File: src/rtl/joint_ctrl_pkg.sv
// Shared types and helpers for the joint position controller.
package joint_ctrl_pkg;

  // Auto-repeat sequencer states.
  typedef enum logic [1:0] {
    IDLE,
    HOLD,
    REPEAT,
    WAIT_REL
  } ar_state_t;

  // Default servo travel limits, in position units.
  localparam int DEF_POS_MIN  = 0;
  localparam int DEF_POS_MAX  = 180;
  localparam int DEF_POS_INIT = 90;

  // Step a position up or down by delta and clamp it into [lo, hi].
  // The sum is formed in 32 bits, which is wider than any position
  // register, so stepping past either end never wraps before the clamp.
  function automatic int sat_step(input int cur, input int delta,
                                  input logic up, input int lo, input int hi);
    int nxt;
    nxt = up ? cur + delta : cur - delta;
    if (nxt > hi) begin
      nxt = hi;
    end else if (nxt < lo) begin
      nxt = lo;
    end
    return nxt;
  endfunction

endpackage

File: src/rtl/btn_autorepeat.sv
// Press / hold / auto-repeat sequencer. Turns a held direction into a first
// step, a step after HOLD_TICKS ticks, then a step every RPT_TICKS ticks.
module btn_autorepeat
  import joint_ctrl_pkg::*;
#(
  parameter int HOLD_TICKS = 25,
  parameter int RPT_TICKS  = 5
) (
  input  logic clk,
  input  logic rst,
  input  logic tick,
  input  logic dir_up,
  input  logic dir_dn,
  input  logic any_held,
  input  logic btn_next,
  output logic step_up,
  output logic step_dn
);

  localparam int CNT_MAX = (HOLD_TICKS > RPT_TICKS) ? HOLD_TICKS : RPT_TICKS;
  localparam int CNT_W   = $clog2(CNT_MAX + 1);
  localparam logic [CNT_W-1:0] HOLD_LAST = CNT_W'(HOLD_TICKS - 1);
  localparam logic [CNT_W-1:0] RPT_LAST  = CNT_W'(RPT_TICKS - 1);

  ar_state_t        state, state_nx;
  logic [CNT_W-1:0] cnt, cnt_nx;
  logic             last_up, last_up_nx;
  logic             same_dir;
  logic [CNT_W-1:0] cnt_last;

  // Still holding the direction that started this press (both-held is none).
  assign same_dir = last_up ? dir_up : dir_dn;
  assign cnt_last = (state == HOLD) ? HOLD_LAST : RPT_LAST;

  // State, tick counter and latched press direction.
  // NOTE: clocked state uses non-blocking (<=) so every register samples
  // pre-edge values; blocking here would create order-dependent races.
  always_ff @(posedge clk or negedge rst) begin
    if (!rst) begin
      state   <= IDLE;
      cnt     <= '0;
      last_up <= 1'b0;
    end else begin
      state   <= state_nx;
      cnt     <= cnt_nx;
      last_up <= last_up_nx;
    end
  end

  // Next-state and step-strobe decode.
  // NOTE: every output of this block gets a default first so no path
  // leaves one unassigned, which would otherwise infer a latch.
  always_comb begin
    state_nx   = state;
    cnt_nx     = cnt;
    last_up_nx = last_up;
    step_up    = 1'b0;
    step_dn    = 1'b0;
    unique case (state)
      IDLE: begin
        if (dir_up || dir_dn) begin
          step_up    = dir_up;
          step_dn    = dir_dn;
          last_up_nx = dir_up;
          cnt_nx     = '0;
          state_nx   = HOLD;
        end
      end
      HOLD, REPEAT: begin
        if (!same_dir) begin
          // Released, both held, or reversed: the next cycle starts fresh.
          cnt_nx   = '0;
          state_nx = IDLE;
        end else if (btn_next) begin
          cnt_nx   = '0;
          state_nx = WAIT_REL;
        end else if (tick) begin
          if (cnt == cnt_last) begin
            step_up  = last_up;
            step_dn  = !last_up;
            cnt_nx   = '0;
            state_nx = REPEAT;
          end else begin
            cnt_nx = cnt + CNT_W'(1);
          end
        end
      end
      WAIT_REL: begin
        // A press that outlives a joint change must not carry over to it.
        if (!any_held) begin
          state_nx = IDLE;
        end
      end
      default: begin
        state_nx = IDLE;
      end
    endcase
  end

endmodule

File: src/rtl/joint_position_ctrl.sv
// Push-button joint selector and position setpoint register file for the
// arm's servo PWM channels.
module joint_position_ctrl
  import joint_ctrl_pkg::*;
#(
  parameter int NUM_JOINTS = 4,
  parameter int POS_W      = 8,
  parameter int POS_MIN    = DEF_POS_MIN,
  parameter int POS_MAX    = DEF_POS_MAX,
  parameter int POS_INIT   = DEF_POS_INIT,
  parameter int STEP       = 1,
  parameter int HOLD_TICKS = 25,
  parameter int RPT_TICKS  = 5
) (
  input  logic                          clk,
  input  logic                          rst,
  input  logic                          tick,
  input  logic                          btn_up,
  input  logic                          btn_dn,
  input  logic                          btn_next,
  output logic [$clog2(NUM_JOINTS)-1:0] sel,
  output logic [NUM_JOINTS*POS_W-1:0]   pos_flat,
  output logic                          upd,
  output logic                          at_limit
);

  localparam int SEL_W = $clog2(NUM_JOINTS);
  localparam logic [SEL_W-1:0] SEL_LAST = SEL_W'(NUM_JOINTS - 1);
  localparam logic [POS_W-1:0] MIN_V    = POS_W'(POS_MIN);
  localparam logic [POS_W-1:0] MAX_V    = POS_W'(POS_MAX);
  localparam logic [POS_W-1:0] INIT_V   = POS_W'(POS_INIT);

  logic [POS_W-1:0] pos [NUM_JOINTS];
  logic [POS_W-1:0] pos_cur, pos_nx;
  logic             dir_up, dir_dn, any_held;
  logic             step_up, step_dn;

  // Opposing buttons cancel out.
  assign dir_up   = btn_up & ~btn_dn;
  assign dir_dn   = btn_dn & ~btn_up;
  assign any_held = btn_up | btn_dn;

  btn_autorepeat #(
    .HOLD_TICKS (HOLD_TICKS),
    .RPT_TICKS  (RPT_TICKS)
  ) u_autorepeat (
    .clk      (clk),
    .rst      (rst),
    .tick     (tick),
    .dir_up   (dir_up),
    .dir_dn   (dir_dn),
    .any_held (any_held),
    .btn_next (btn_next),
    .step_up  (step_up),
    .step_dn  (step_dn)
  );

  // Selected joint's current value and its saturated stepped value.
  always_comb begin
    pos_cur = pos[sel];
    pos_nx  = POS_W'(sat_step(int'(pos_cur), STEP, step_up, POS_MIN, POS_MAX));
  end

  // Position registers, joint selection and change strobe.
  // NOTE: the position array is reset in full because each joint must come
  // up at a known servo setpoint; a storage array with no such need would
  // be left unreset.
  always_ff @(posedge clk or negedge rst) begin
    if (!rst) begin
      sel <= '0;
      upd <= 1'b0;
      for (int i = 0; i < NUM_JOINTS; i++) begin
        pos[i] <= INIT_V;
      end
    end else begin
      upd <= 1'b0;
      // The step lands on the joint selected now, before any advance.
      if (step_up || step_dn) begin
        pos[sel] <= pos_nx;
        upd      <= (pos_nx != pos_cur);
      end
      if (btn_next) begin
        sel <= (sel == SEL_LAST) ? '0 : sel + SEL_W'(1);
      end
    end
  end

  // Flatten the register file for the PWM duty generators.
  for (genvar g = 0; g < NUM_JOINTS; g++) begin : g_flat
    assign pos_flat[g*POS_W +: POS_W] = pos[g];
  end

  assign at_limit = (pos_cur == MIN_V) || (pos_cur == MAX_V);

endmodule

File: config.mk
export PLATFORM = ihp-sg13g2
export DESIGN_NAME = joint_position_ctrl
export DESIGN_NICKNAME = d
export VERILOG_FILES = /design/src/rtl/joint_ctrl_pkg.sv /design/src/rtl/btn_autorepeat.sv /design/src/rtl/joint_position_ctrl.sv
export SDC_FILE = /design/constraint.sdc
export NUM_CORES = 1
export LEC_CHECK = 0
export BUFFER_PORTS_ARGS = -buffer_cell sg13g2_buf_1
export CORE_UTILIZATION = 60
export CTS_CLUSTER_DIAMETER = 120
export DETAILED_ROUTE_END_ITERATION = 8
export GPL_ROUTABILITY_DRIVEN = 0
export HOLD_SLACK_MARGIN = 0.15
export PLACE_DENSITY = 0.92
export SLEW_MARGIN = 20
export SYNTH_ARGS = -nofsm -noshare
export SYNTH_HDL_FRONTEND = slang
export SYNTH_SLANG_ARGS = --single-unit
export TNS_END_PERCENT = 50
File: constraint.sdc
create_clock -name clk -period 3.3 [get_ports clk]
set_input_delay 0 -clock clk [delete_from_list [all_inputs] [get_ports clk]]
set_output_delay 0 -clock clk [all_outputs]
set_load 0.03 [all_outputs]
# Yosys cells after proc, flatten, opt, wreduce, memory -nomap -nowiden
# Index checks and enable logic that the tools add are counted.
[op_classes] n_addsub=4 n_lt_le_gt_ge=4 n_eq_ne=11 n_mux=38 bitwise_logic=6 reduce_logical=12
[op_table] op="$mux 8" n=5
[op_table] op="$bwmux 32" n=1
[op_table] op="$gt 32x9->1 const B" n=1
[op_table] op="$lt 32x1->1 const B" n=1
[op_table] op="$mux 32" n=1
[op_table] op="$mux 5" n=6
[op_table] op="$bmux 8 s2" n=1
[op_table] op="$demux 8 s2" n=1
[op_table] op="$mux 2" n=7
[op_table] op="$mux 1" n=12
[op_table] op="$pmux 5 s2" n=1
[op_table] op="$add 8x1->9 const B" n=1
[op_table] op="$sub 8x1->9 const B" n=1
[op_table] op="$eq 8x8->1 const B" n=1
[op_table] op="$logic_not 8->1" n=1
[op_table] op="$ne 4x4->1 const B" n=2
[op_table] op="$ne 8x8->1" n=1
[op_table] op="$eq 2x2->1 const B" n=3
[op_table] op="$pmux 2 s3" n=1
[op_table] op="$add 5x1->5 const B" n=1
[op_table] op="$eq 5x5->1" n=1
[op_table] op="$pmux 1 s2" n=2
[op_table] op="$reduce_and 4->1" n=1
[op_table] op="$ge 3x3->1 const B" n=1
[op_table] op="17 further kinds" n=21
[word_totals] regBits=43 input_bits=6 wordCells=84

# Longest topological paths before layout
# Gate-level depths: netlist (run 1).
[depth] depth_word=14 ltp_mapped=9 ltp_nobuf=7

# Modules after synthesis
# From an unflattened synthesis (run 1), not the netlist that was laid out.
[unflattened] cells_unflattened=261 area_unflattened_um2=4699.1
[by_module_without_submodules] mod="joint_position_ctrl" n_inst=1 cells_per_inst=188 area_per_inst_um2=3625.1 seq_area_each_um2=1714.6
[by_module_without_submodules] mod="btn_autorepeat" n_inst=1 cells_per_inst=73 area_per_inst_um2=1074.0 seq_area_each_um2=391.9

# Least setup slack after synthesis (run 1)
# No wires, ideal clock.
[synth_path] kind="reg2reg" start="register sel[1]" end="register pos, in the netlist pos_flat[14]" setup_ps=120 t_arrival_ps=1486 required_time_ps=3180 setup_slack_ps=1695 stages_incl_launch_ff=9 path_cell_list="dfrbpq_1 > buf_16 > mux4_1 > nand3b_1 > nor2_2 > and4_2 > a221oi_1 > o21ai_1 > mux2_1"
[synth_between] elab_chain_len=10 elab_cells_between_ends=17 cone_classes="add/sub: 2; order compare: 4; mux: 9; bitwise: 1; reduce/logical: 1"
[synth_lines] element="start, declared" line="joint_position_ctrl.sv:21" rtl="output logic [$clog2(NUM_JOINTS)-1:0] sel,"
[synth_lines] element="start signal, assigned" line="joint_position_ctrl.sv:83" rtl="sel <= (sel == SEL_LAST) ? '0 : sel + SEL_W'(1);"
[synth_lines] element="$not 2->3 (implied by the code) *" line="joint_position_ctrl.sv:60, joint_position_ctrl.sv:79"
[synth_lines] element="$bmux 8 s2" line="joint_position_ctrl.sv:60" rtl="pos_cur = pos[sel];"
[synth_lines] element="$mux 8 (implied by the code) (2 in a row)" line="joint_position_ctrl.sv:60"
[synth_lines] element="$sub 8x1->9 or $add 8x1->9 (tied branches)" line="joint_ctrl_pkg.sv:23" rtl="nxt = up ? cur + delta : cur - delta;"
[synth_lines] element="$mux 32" line="joint_ctrl_pkg.sv:23"
[synth_lines] element="$lt 32x1->1" line="joint_ctrl_pkg.sv:26" rtl="end else if (nxt < lo) begin"
[synth_lines] element="$mux 8" line="joint_ctrl_pkg.sv:26"
[synth_lines] element="$mux 8" line="joint_ctrl_pkg.sv:24" rtl="if (nxt > hi) begin"
[synth_lines] element="$bwmux 32 *" line="joint_position_ctrl.sv:79" rtl="pos[sel] <= pos_nx;"
[synth_lines] element="end signal, assigned by index" line="joint_position_ctrl.sv:79"
[synth_lines] element="end, declared" line="joint_position_ctrl.sv:33" rtl="logic [POS_W-1:0] pos [NUM_JOINTS];"
# Every way passes the cells marked *; elsewhere a longest branch is shown, timed or not. The select of a mux whose other input is x is not followed.
# A chain may end at the register's enable or synchronous reset.

# Worst setup path in the final report (run 1)
[layout_path] start="register sel[0]" end="register pos, in the netlist pos_flat[14]"
# Same word-level chain as after synthesis.

==> results.yml, run 1 <==
min_path:
  min_from: "tick"
  hold_depth: 4
  hold_path_class: "input pin to flip-flop"
  whs_endpoint: "u_autorepeat.state[1]"
clocking:
  cts_root_buf: "buf_4"
  cts.path.max_buffers: 2
  path_clk_slew_ns: 0.04
  clkLatencyLatePin_ns: 0.23
  cts_setup_buffers: 0
  cts_buffers: 9
  clkSinkCount: 43
  cts_tree: "done"
  htree_levels: 3
place:
  placedCellCount: 332
  portBuffers: 41
  placed_area_sq_um: 5040
  hpwl_mm: 7.07
synth:
  synth.largest_area_cell: "dfrbpq_1"
  yosysWarningCount: 1
  ys.flop_type: "dfrbpq_1"
  ys_ff_latch: 43
  synth_area_sq_um: 4800
  yosysMostFrequentCell: "dfrbpq_1"
  synth_common_cells: "43 x dfrbpq_1, 34 x o21ai_1, 31 x inv_1"
  synthTopCellsByArea: "dfrbpq_1 44%, mux2_1 6.4%, o21ai_1 6.4%, mux4_1 6.3%, inv_1 3.5%"
  avgSynthCellArea_sq_um: 17.0
  synthCells: 283
  syn_nets: 289
  yosysTopAreaCellShare_pct: 43.8
  synth_comb_area_leader: "simple AND/OR/NAND/NOR gates"
  ys_types: 36
  synth-compound-area-share_pct: 14.2
  yosysSeqAreaShare_pct: 43.8
  synthMuxAreaShare_pct: 12.8
  synthXorXnorAreaFrac_pct: 1.51
  synthSimpleGateAreaFrac_pct: 20.4
critical_path:
  cpMostUsedCell: "buf_1"
  rrSetupSlack_ns: 1.07
  setup.worst_path.class: "flip-flop to flip-flop"
  worst-path-buf-inv: 2
  slowest_stage: "mux4_1"
  worstSetupEndpointType: "flip-flop"
  cp_max_fo: 7
  reg2reg_from: "sel[0]"
  cp_slowest_stage_delay_ns: 0.36
  r2r_end: "pos_flat[14]"
  critPathRequiredTime_ns: 3.41
  setup.worst_path.start_class: "flip-flop"
  ff2ff_path_depth: 9
  worst_ep_arrival_time_ns: 2.34
  cp_top_family: "compound AO/OA/AOI/OAI gates"
  cp_cell_sequence: "buf_1 > buf_1 > mux4_1 > nand3b_1 > nor2_2 > and4_2 > a221oi_1 > o21ai_1 > mux2_1"
global_routing:
  grt_first_pass_wirelength_mm: 14.2
  track_usage_pct: 8.17
  grt_antenna_before_repair: 0
  grt_max_degree: 9
  grt_overflow: 0
  grt_pass1_vias: 2236
run_status:
  status: "completed"
die:
  core_sq_um: 7720
  num_tap_cells: 0
  initial_core_util_pct: 62.2
  rows: 23
  dieHeight_um: 124
  fp.dieW_um: 124
  fp.dieArea_sq_um: 15500
  io_pins: 42
routing:
  drtAntennaViolNets: 0
  dr.pass1.iters: 4
  post_drt_wl_per_cell_um: 25.5
  dr_wl_metal4_um: 465
  vias: 2325
  drt_drc_violations_left: 0
  drtIter0Drc: 94
  wl_metal2_mm: 4.59
  routed_wl_mm: 8.95
  vias_per_cell: 6.62
  dr_wl_metal3_mm: 3.88
power_and_ir_drop:
  power_density_nw_per_um2: 406
  total_power_uw: 2140
  vdd_drop_max_mv: 4.52
  p_leak_uw: 0.185
timing:
  skew_ns: 0.00714
  rsz0062_at_grt: "false"
  worst_slew_pin_slew_ns: 0.382
  drv_fanout: 0
  hold_violations: 0
  slew_violations: 0
  final-setup-viol-count: 0
  min_period_over_period_pct: 67.7
  fin_setup_tns_ns: 0
  fmax_mhz: 448
  period_needed_ns: 2.23
  slew_headroom_pct: 84.7
finish:
  stdcell_area_sq_um: 5280
  diodes: 0
  final_layout_size_suffix_gt1_share_pct: 5.70
  nets: 354
  fin_cells: 351
  syn_to_final_growth_pct: 9.89
job:
  cap_violations: 0
-- power breakdown --
part / switching, uW / internal [uW]
registers: 89.8 / 902
clock network: 113 / 105
logic: 535 / 399
total: 737 / 1410
-- final cells by class --
cell class                      count  area, sq um
Clock buffer                        9          131
Clock inverter                      5         27.2
Fill cell                         345         2440
Inverter                           31          169
Multi-Input combinational cell    200         2340
Sequential cell                    43         2110
Timing Repair Buffer               63          503
-- kinds of logic after synthesis --
logic type / count (synthesis)
muxes: 25
DFF: 43
and+or+nand+nor: 103
buffers and inverters: 40
AOI/OAI and AO/OA: 67
xor gates and xnor gates: 5
-- layout by cell type (no fill, tap or decap), drive strengths merged, types with 9 or more instances in the layout --
cell type / netlist / routed
nand2: 22 / 22
a21o: 9 / 9
dfrbpq: 43 / 43
a21oi: 12 / 12
nor2: 15 / 15
nand2b: 13 / 13
o21ai: 34 / 34
buf: 9 / 67
inv: 31 / 36
mux2: 17 / 17
nor2b: 11 / 11
-- worst min-delay path, cell delays in order --
cell and delay (ns):
buf_1 0.07, inv_1 0.05, a221oi_1 0.15, a21oi_1 0.09
-- timing repair --
item / in CTS / in global routing
endpoints found under the hold margin: 4 / 0
resized for setup: 0 / 0
hold buffers: 5 / 0
-- metal layers --
layer,track usage (%),share of wire (%)
Metal2,21.4,51
Metal3,12.3,43
Metal4,0.243,5.2
Metal5,0,0.12
-- state kept, by name (all words and copies together) (netlist names) --
name	count
upd	1
u_autorepeat.last_up	1
u_autorepeat.cnt	5
u_autorepeat.state	2
sel	2
pos_flat	32
-- through the flow --
stage                     utilization (%)  hold slack, ns  setup WS [ns]
final                                68.4           0.194           1.07
after global routing                 68.4           0.196          0.996
after global placement               65.3           0.219           1.25
after floorplan                         -          0.0786           1.69
after detailed placement             65.3           0.227           1.15
after CTS                            68.4           0.175           1.13
-- how the worst max path moves through the flow --
stage / startpoint / endpoint / slack [ns] / cells after the start
floorplan: sel[1] / pos_flat[14] / 1.69 / 8
global placement: sel[0] / pos_flat[19] / 1.25 / 9
detailed placement: sel[0] / pos_flat[11] / 1.15 / 9
CTS: sel[0] / pos_flat[11] / 1.13 / 9
global route: sel[0] / pos_flat[6] / 1.0 / 9
finish: sel[0] / pos_flat[14] / 1.07 / 9
Note: power is estimated with default switching activity, not from simulation.
==> run 2, diff against run 1 <==
--- a/config.mk
+++ b/config.mk
@@ -6,12 +6,12 @@
 export NUM_CORES = 1
 export LEC_CHECK = 0
 export BUFFER_PORTS_ARGS = -buffer_cell sg13g2_buf_1
-export CORE_UTILIZATION = 60
+export CORE_UTILIZATION = 58
 export CTS_CLUSTER_DIAMETER = 120
 export DETAILED_ROUTE_END_ITERATION = 8
 export GPL_ROUTABILITY_DRIVEN = 0
 export HOLD_SLACK_MARGIN = 0.15
-export PLACE_DENSITY = 0.92
+export PLACE_DENSITY = 0.89
 export SLEW_MARGIN = 20
 export SYNTH_ARGS = -nofsm -noshare
 export SYNTH_HDL_FRONTEND = slang
==> constraint.sdc (replaced) <==
create_clock -name clk -period 2.09 [get_ports clk]
set_input_delay 0 -clock clk [delete_from_list [all_inputs] [get_ports clk]]
set_output_delay 0 -clock clk [all_outputs]
set_load 0.03 [all_outputs]
==> run 2 against run 1 <==
  * Clock skew is 0.0034 ns lower
  * Combinational power grew 60%
  * Worst hold slack worse by 0.0012 ns
  * Critical path type unchanged
  * Non-clock buffer count is 2 higher
  * Cell count increased by 0.57%
  * Die area up 2.5%
  * Core utilization down 1.2 points
  * Total power up 59%
  * Register-to-register slack got worse by 0.90 ns
==> results.yml, run 2 (same netlist as run 1, synthesis figures left out) <==
timing:
  rsz0062_at_grt: "false"
  skew_ns: 0.00371
  slew_headroom_pct: 86.9
  setup_slack_ns: 0.169
  final-setup-viol-count: 0
  min_period_over_period_pct: 91.9
  fin_setup_tns_ns: 0
  fmax_mhz: 521
  slew_violations: 0
  drv_fanout: 0
  hold_violations: 0
  period_needed_ns: 1.92
  worst_slew_pin_slew_ns: 0.328
die:
  dieHeight_um: 126
  rows: 23
  core_sq_um: 7890
  io_pins: 42
  fp.dieArea_sq_um: 15900
  fp.dieW_um: 126
  initial_core_util_pct: 60.9
  num_tap_cells: 0
clocking:
  path_clk_slew_ns: 0.04
  cts.path.max_buffers: 2
  clkLatencyLatePin_ns: 0.23
  cts_resized: 0
  htree_levels: 3
  clkSinkCount: 43
  cts_setup_buffers: 0
  cts_root_buf: "buf_4"
  cts_buffers: 9
  cts_tree: "done"
routing:
  drtIter0Drc: 157
  dr_wl_metal3_mm: 3.99
  vias_per_cell: 6.50
  dr.pass1.iters: 4
  dr_wl_metal4_um: 426
  routed_wl_mm: 9.19
  top_layer: "Metal5"
  post_drt_wl_per_cell_um: 26.0
  wl_metal2_mm: 4.75
  drtAntennaViolNets: 0
  drt_drc_violations_left: 0
  vias: 2294
global_routing:
  grt_overflow: 0
  grt_max_degree: 9
  grt_antenna_before_repair: 0
  grt_pass1_vias: 2258
  grt_first_pass_wirelength_mm: 14.7
  track_usage_pct: 8.29
run_status:
  status: "completed"
finish:
  syn_to_final_growth_pct: 10.2
  layout_common_cells: "59 x buf_1, 43 x dfrbpq_1, 36 x inv_1, 34 x o21ai_1, 21 x nand2_1"
  final_layout_size_suffix_gt1_share_pct: 5.95
  fin_cells: 353
  diodes: 0
  nets: 356
  largest_register_ffs: 32
  final_common_cell: "buf_1"
critical_path:
  cp_cell_sequence: "buf_1 > mux4_1 > nor2b_1 > and2_1 > and4_2 > a221oi_1 > nand2_1 > mux2_1"
  critPathRequiredTime_ns: 2.20
  ff2ff_path_depth: 8
  worst_ep_arrival_time_ns: 2.03
  cp_max_fo: 6
  slowest_stage: "mux4_1"
  setup.worst_path.class: "flip-flop to flip-flop"
  cp_slowest_stage_delay_ns: 0.31
  setup.worst_path.start_class: "flip-flop"
  worstSetupEndpointType: "flip-flop"
place:
  hpwl_mm: 7.31
  portBuffers: 41
  place_ws_ns: 0.225
  placedCellCount: 334
min_path:
  hold_depth: 4
  hold_path_class: "input pin to flip-flop"
job:
  cap_violations: 0
power_and_ir_drop:
  power_density_nw_per_um2: 642
  p_leak_uw: 0.185
  vdd_drop_max_mv: 6.21
[run 2: worst max-delay path, delay by kind of cell (launching register included)]
family / cells / cell delay (ns)
and+or+nand+nor: 4 / 0.55
muxes: 2 / 0.49
DFF: 1 / 0.28
AOI/OAI and AO/OA: 1 / 0.28
buffers and inverters: 1 / 0.19
[run 2: path summary, 6_finish.rpt]
kind / from / endpoint / slack (ns)
hold / removal: tick / u_autorepeat.state[1] / 0.19
setup reg to reg: sel[0] / pos_flat[25] / 0.17
min in group asynchronous: rst / pos_flat[2] / 0.38
max in group asynchronous: rst / pos_flat[11] / 1.17
setup / recovery: sel[0] / pos_flat[25] / 0.17
hold reg to reg: pos_flat[16] / pos_flat[16] / 0.32
[run 2: metal layers]
layer / GRT usage [%] / up-vias
Metal5: 0 / -
Metal4: 0.0898 / 4
Metal3: 12.1 / 105
Metal2: 22.2 / 1017
Metal1: - / 1168
[run 2: area by class of cell]
| type | count | area (sq um) |
|---|---|---|
| clock buffer | 9 | 131 |
| clock inverter | 5 | 27.2 |
| inverter | 31 | 169 |
| multi-input combinational | 200 | 2340 |
| sequential | 43 | 2110 |
| timing repair buffer | 65 | 519 |
| fill | 407 | 2590 |
[run 2: through the flow]
step / hold WS [ns] / power, uW / cell area (sq um) / utilization [%]
floorplan: 0.0786 / 2780 / 4800 / -
global placement: 0.217 / 2970 / 5060 / 64.1
detailed placement: 0.236 / 3040 / 5060 / 64.1
CTS: 0.170 / 3400 / 5300 / 67.1
global route: 0.205 / 3600 / 5300 / 67.1
finish: 0.192 / 3400 / 5300 / 67.1
[run 2: what timing repair did]
item / 4_1_cts / 5_1_grt
endpoints found under the setup margin: 0 / 0
hold buffers: 5 / 0
hold endpoints to repair: 5 / 0
[run 2: report_power, final]
part | switching (uW) | internal (uW) | total [uW]
registers | 142 | 1420 | 1570
logic | 851 | 636 | 1490
clock network | 182 | 165 | 347
==> run 3, diff against run 2 <==
--- a/config.mk
+++ b/config.mk
@@ -6,12 +6,14 @@
 export NUM_CORES = 1
 export LEC_CHECK = 0
 export BUFFER_PORTS_ARGS = -buffer_cell sg13g2_buf_1
-export CORE_UTILIZATION = 58
+export CORE_UTILIZATION = 59
+export CTS_BUF_LIST = sg13g2_buf_8
 export CTS_CLUSTER_DIAMETER = 120
 export DETAILED_ROUTE_END_ITERATION = 8
 export GPL_ROUTABILITY_DRIVEN = 0
+export GPL_TIMING_DRIVEN = 0
 export HOLD_SLACK_MARGIN = 0.15
-export PLACE_DENSITY = 0.89
+export PLACE_DENSITY = 0.9
 export SLEW_MARGIN = 20
 export SYNTH_ARGS = -nofsm -noshare
 export SYNTH_HDL_FRONTEND = slang
==> run 3 against run 2 <==
  * Sequential power about the same
  * Routed wire length is 3.6% higher
  * Total power grew 11%
  * Non-clock buffer count is 10 higher
  * Clock skew is essentially flat
  * Clock power grew 58%
  * Largest power group is now combinational cells
  * Highest routed layer unchanged
  * Flip-flop and latch count stayed put
  * Worst hold slack gained 0.013 ns
  * Design area is 5.1% higher
  * Critical path depth rose by 3
  * Global-route usage increased by 0.46 points
  * Combinational power is 12% higher
==> results.yml, run 3 (same netlist as run 1, synthesis figures left out) <==
timing:
  rsz0062_at_grt: "false"
  drv_fanout: 0
  worst_slew_pin_slew_ns: 0.328
  hold_violations: 0
  final-setup-viol-count: 0
  min_period_over_period_pct: 92.5
  skew_ns: 0.00361
  slew_headroom_pct: 86.9
  period_needed_ns: 1.93
  slew_violations: 0
  fmax_mhz: 517
  fin_setup_tns_ns: 0
critical_path:
  slowest_stage: "mux4_1"
  cpMostUsedCell: "buf_2"
  setup.worst_path.class: "flip-flop to flip-flop"
  ff2ff_path_depth: 11
  cp_max_fo: 8
  setup.worst_path.start_class: "flip-flop"
  rrSetupSlack_ns: 0.16
  worstSetupEndpointType: "flip-flop"
  critPathRequiredTime_ns: 2.14
  worst-path-buf-inv: 4
  r2r_end: "pos_flat[14]"
  reg2reg_from: "sel[1]"
  worst_ep_arrival_time_ns: 1.99
  cp_top_family: "buffers and inverters"
  cp_slowest_stage_delay_ns: 0.32
  cp_cell_sequence: "buf_16 > buf_2 > mux4_1 > nand3b_1 > buf_4 > nor2_2 > and4_2 > a221oi_1 > buf_2 > o21ai_1 > mux2_1"
clocking:
  path_clk_slew_ns: 0.03
  clkLatencyLatePin_ns: 0.17
  cts_tree: "done"
  htree_levels: 3
  clkSinkCount: 43
  cts_root_buf: "buf_8"
  cts_buffers: 9
  cts.path.max_buffers: 2
routing:
  dr_wl_metal3_mm: 4.18
  drt_drc_violations_left: 0
  post_drt_wl_per_cell_um: 26.2
  wl_metal2_mm: 4.84
  drtAntennaViolNets: 0
  drtIter0Drc: 124
  dr_wl_metal4_um: 464
  vias_per_cell: 6.49
  vias: 2357
  routed_wl_mm: 9.52
  dr.pass1.iters: 4
global_routing:
  track_usage_pct: 8.75
  grt_max_degree: 9
  grt_first_pass_wirelength_mm: 15.3
  grt_antenna_before_repair: 0
  grt_overflow: 0
  grt_pass1_vias: 2301
die:
  fp.dieArea_sq_um: 15700
  io_pins: 42
  dieHeight_um: 125
  rows: 23
  num_tap_cells: 0
  initial_core_util_pct: 61.6
  fp.dieW_um: 125
  core_sq_um: 7800
job:
  cap_violations: 0
place:
  portBuffers: 41
  hpwl_mm: 7.16
  placed_area_sq_um: 5230
power_and_ir_drop:
  p_leak_uw: 0.173
  total_power_uw: 3760
  power_density_nw_per_um2: 676
  vdd_drop_max_mv: 5.15
finish:
  syn_to_final_growth_pct: 15.9
  nets: 366
  diodes: 0
  stdcell_area_sq_um: 5570
  final_common_cell: "buf_1"
  largest_register_ffs: 32
  layout_common_cells: "59 x buf_1, 43 x dfrbpq_1, 36 x inv_1, 34 x o21ai_1, 21 x nand2_1"
  final_layout_size_suffix_gt1_share_pct: 9.09
min_path:
  hold_path_class: "input pin to asynchronous set/reset pin"
run_status:
  status: "completed"
run 3: power breakdown:
group / total [uW] / internal (uW) / switching (uW)
clock network: 547 / 324 / 224
logic: 1670 / 764 / 910
registers: 1540 / 1430 / 115
run 3: per-layer routing:
layer | part of all wire, % | GRT usage [%]
Metal5 | 0.43 | 0
Metal4 | 4.9 | 0
Metal3 | 44 | 13.1
Metal2 | 51 | 23.1
run 3: cell type report:
class                   count  area [sq um]
flip-flops and latches     43          2110
clock buffers               9           212
repair buffers             66           523
plain buffers               9           185
clock inverters             5          27.2
inverters                  31           169
multi-input cells         200          2340
fillers                   368          2240
run 3: worst max path at each step:
stage,slack (ns),start,end,cells past startpoint
2_1_floorplan,0.48,sel[1],pos_flat[14],8
3_3_place_gp,0.33,sel[0],pos_flat[3],8
3_5_place_dp,-0.04,sel[1],pos_flat[6],9
4_1_cts,0.09,u_autorepeat.state[0],pos_flat[29],10
5_1_grt,0.007,u_autorepeat.state[0],pos_flat[22],11
6_report,0.16,sel[1],pos_flat[14],11
run 3: repair_timing:
item	4_1_cts	5_1_grt
hold endpoints to repair	3	0
resized for setup	1	2
pin swaps	0	3
setup buffers	0	5
setup endpoints to repair	11	25
hold buffers	3	0
run 3: metrics by stage:
| step | worst slack, ns | std cells | utilization (%) | hold WS, ns |
|---|---|---|---|---|
| floorplan | 0.485 | 283 | - | 0.0786 |
| global placement | 0.331 | 324 | 65.4 | 0.213 |
| detailed placement | -0.0405 | 341 | 67.0 | 0.219 |
| CTS | 0.0862 | 358 | 70.7 | 0.218 |
| global route | 0.00678 | 363 | 71.3 | 0.234 |
| finish | 0.157 | 363 | 71.3 | 0.205 |
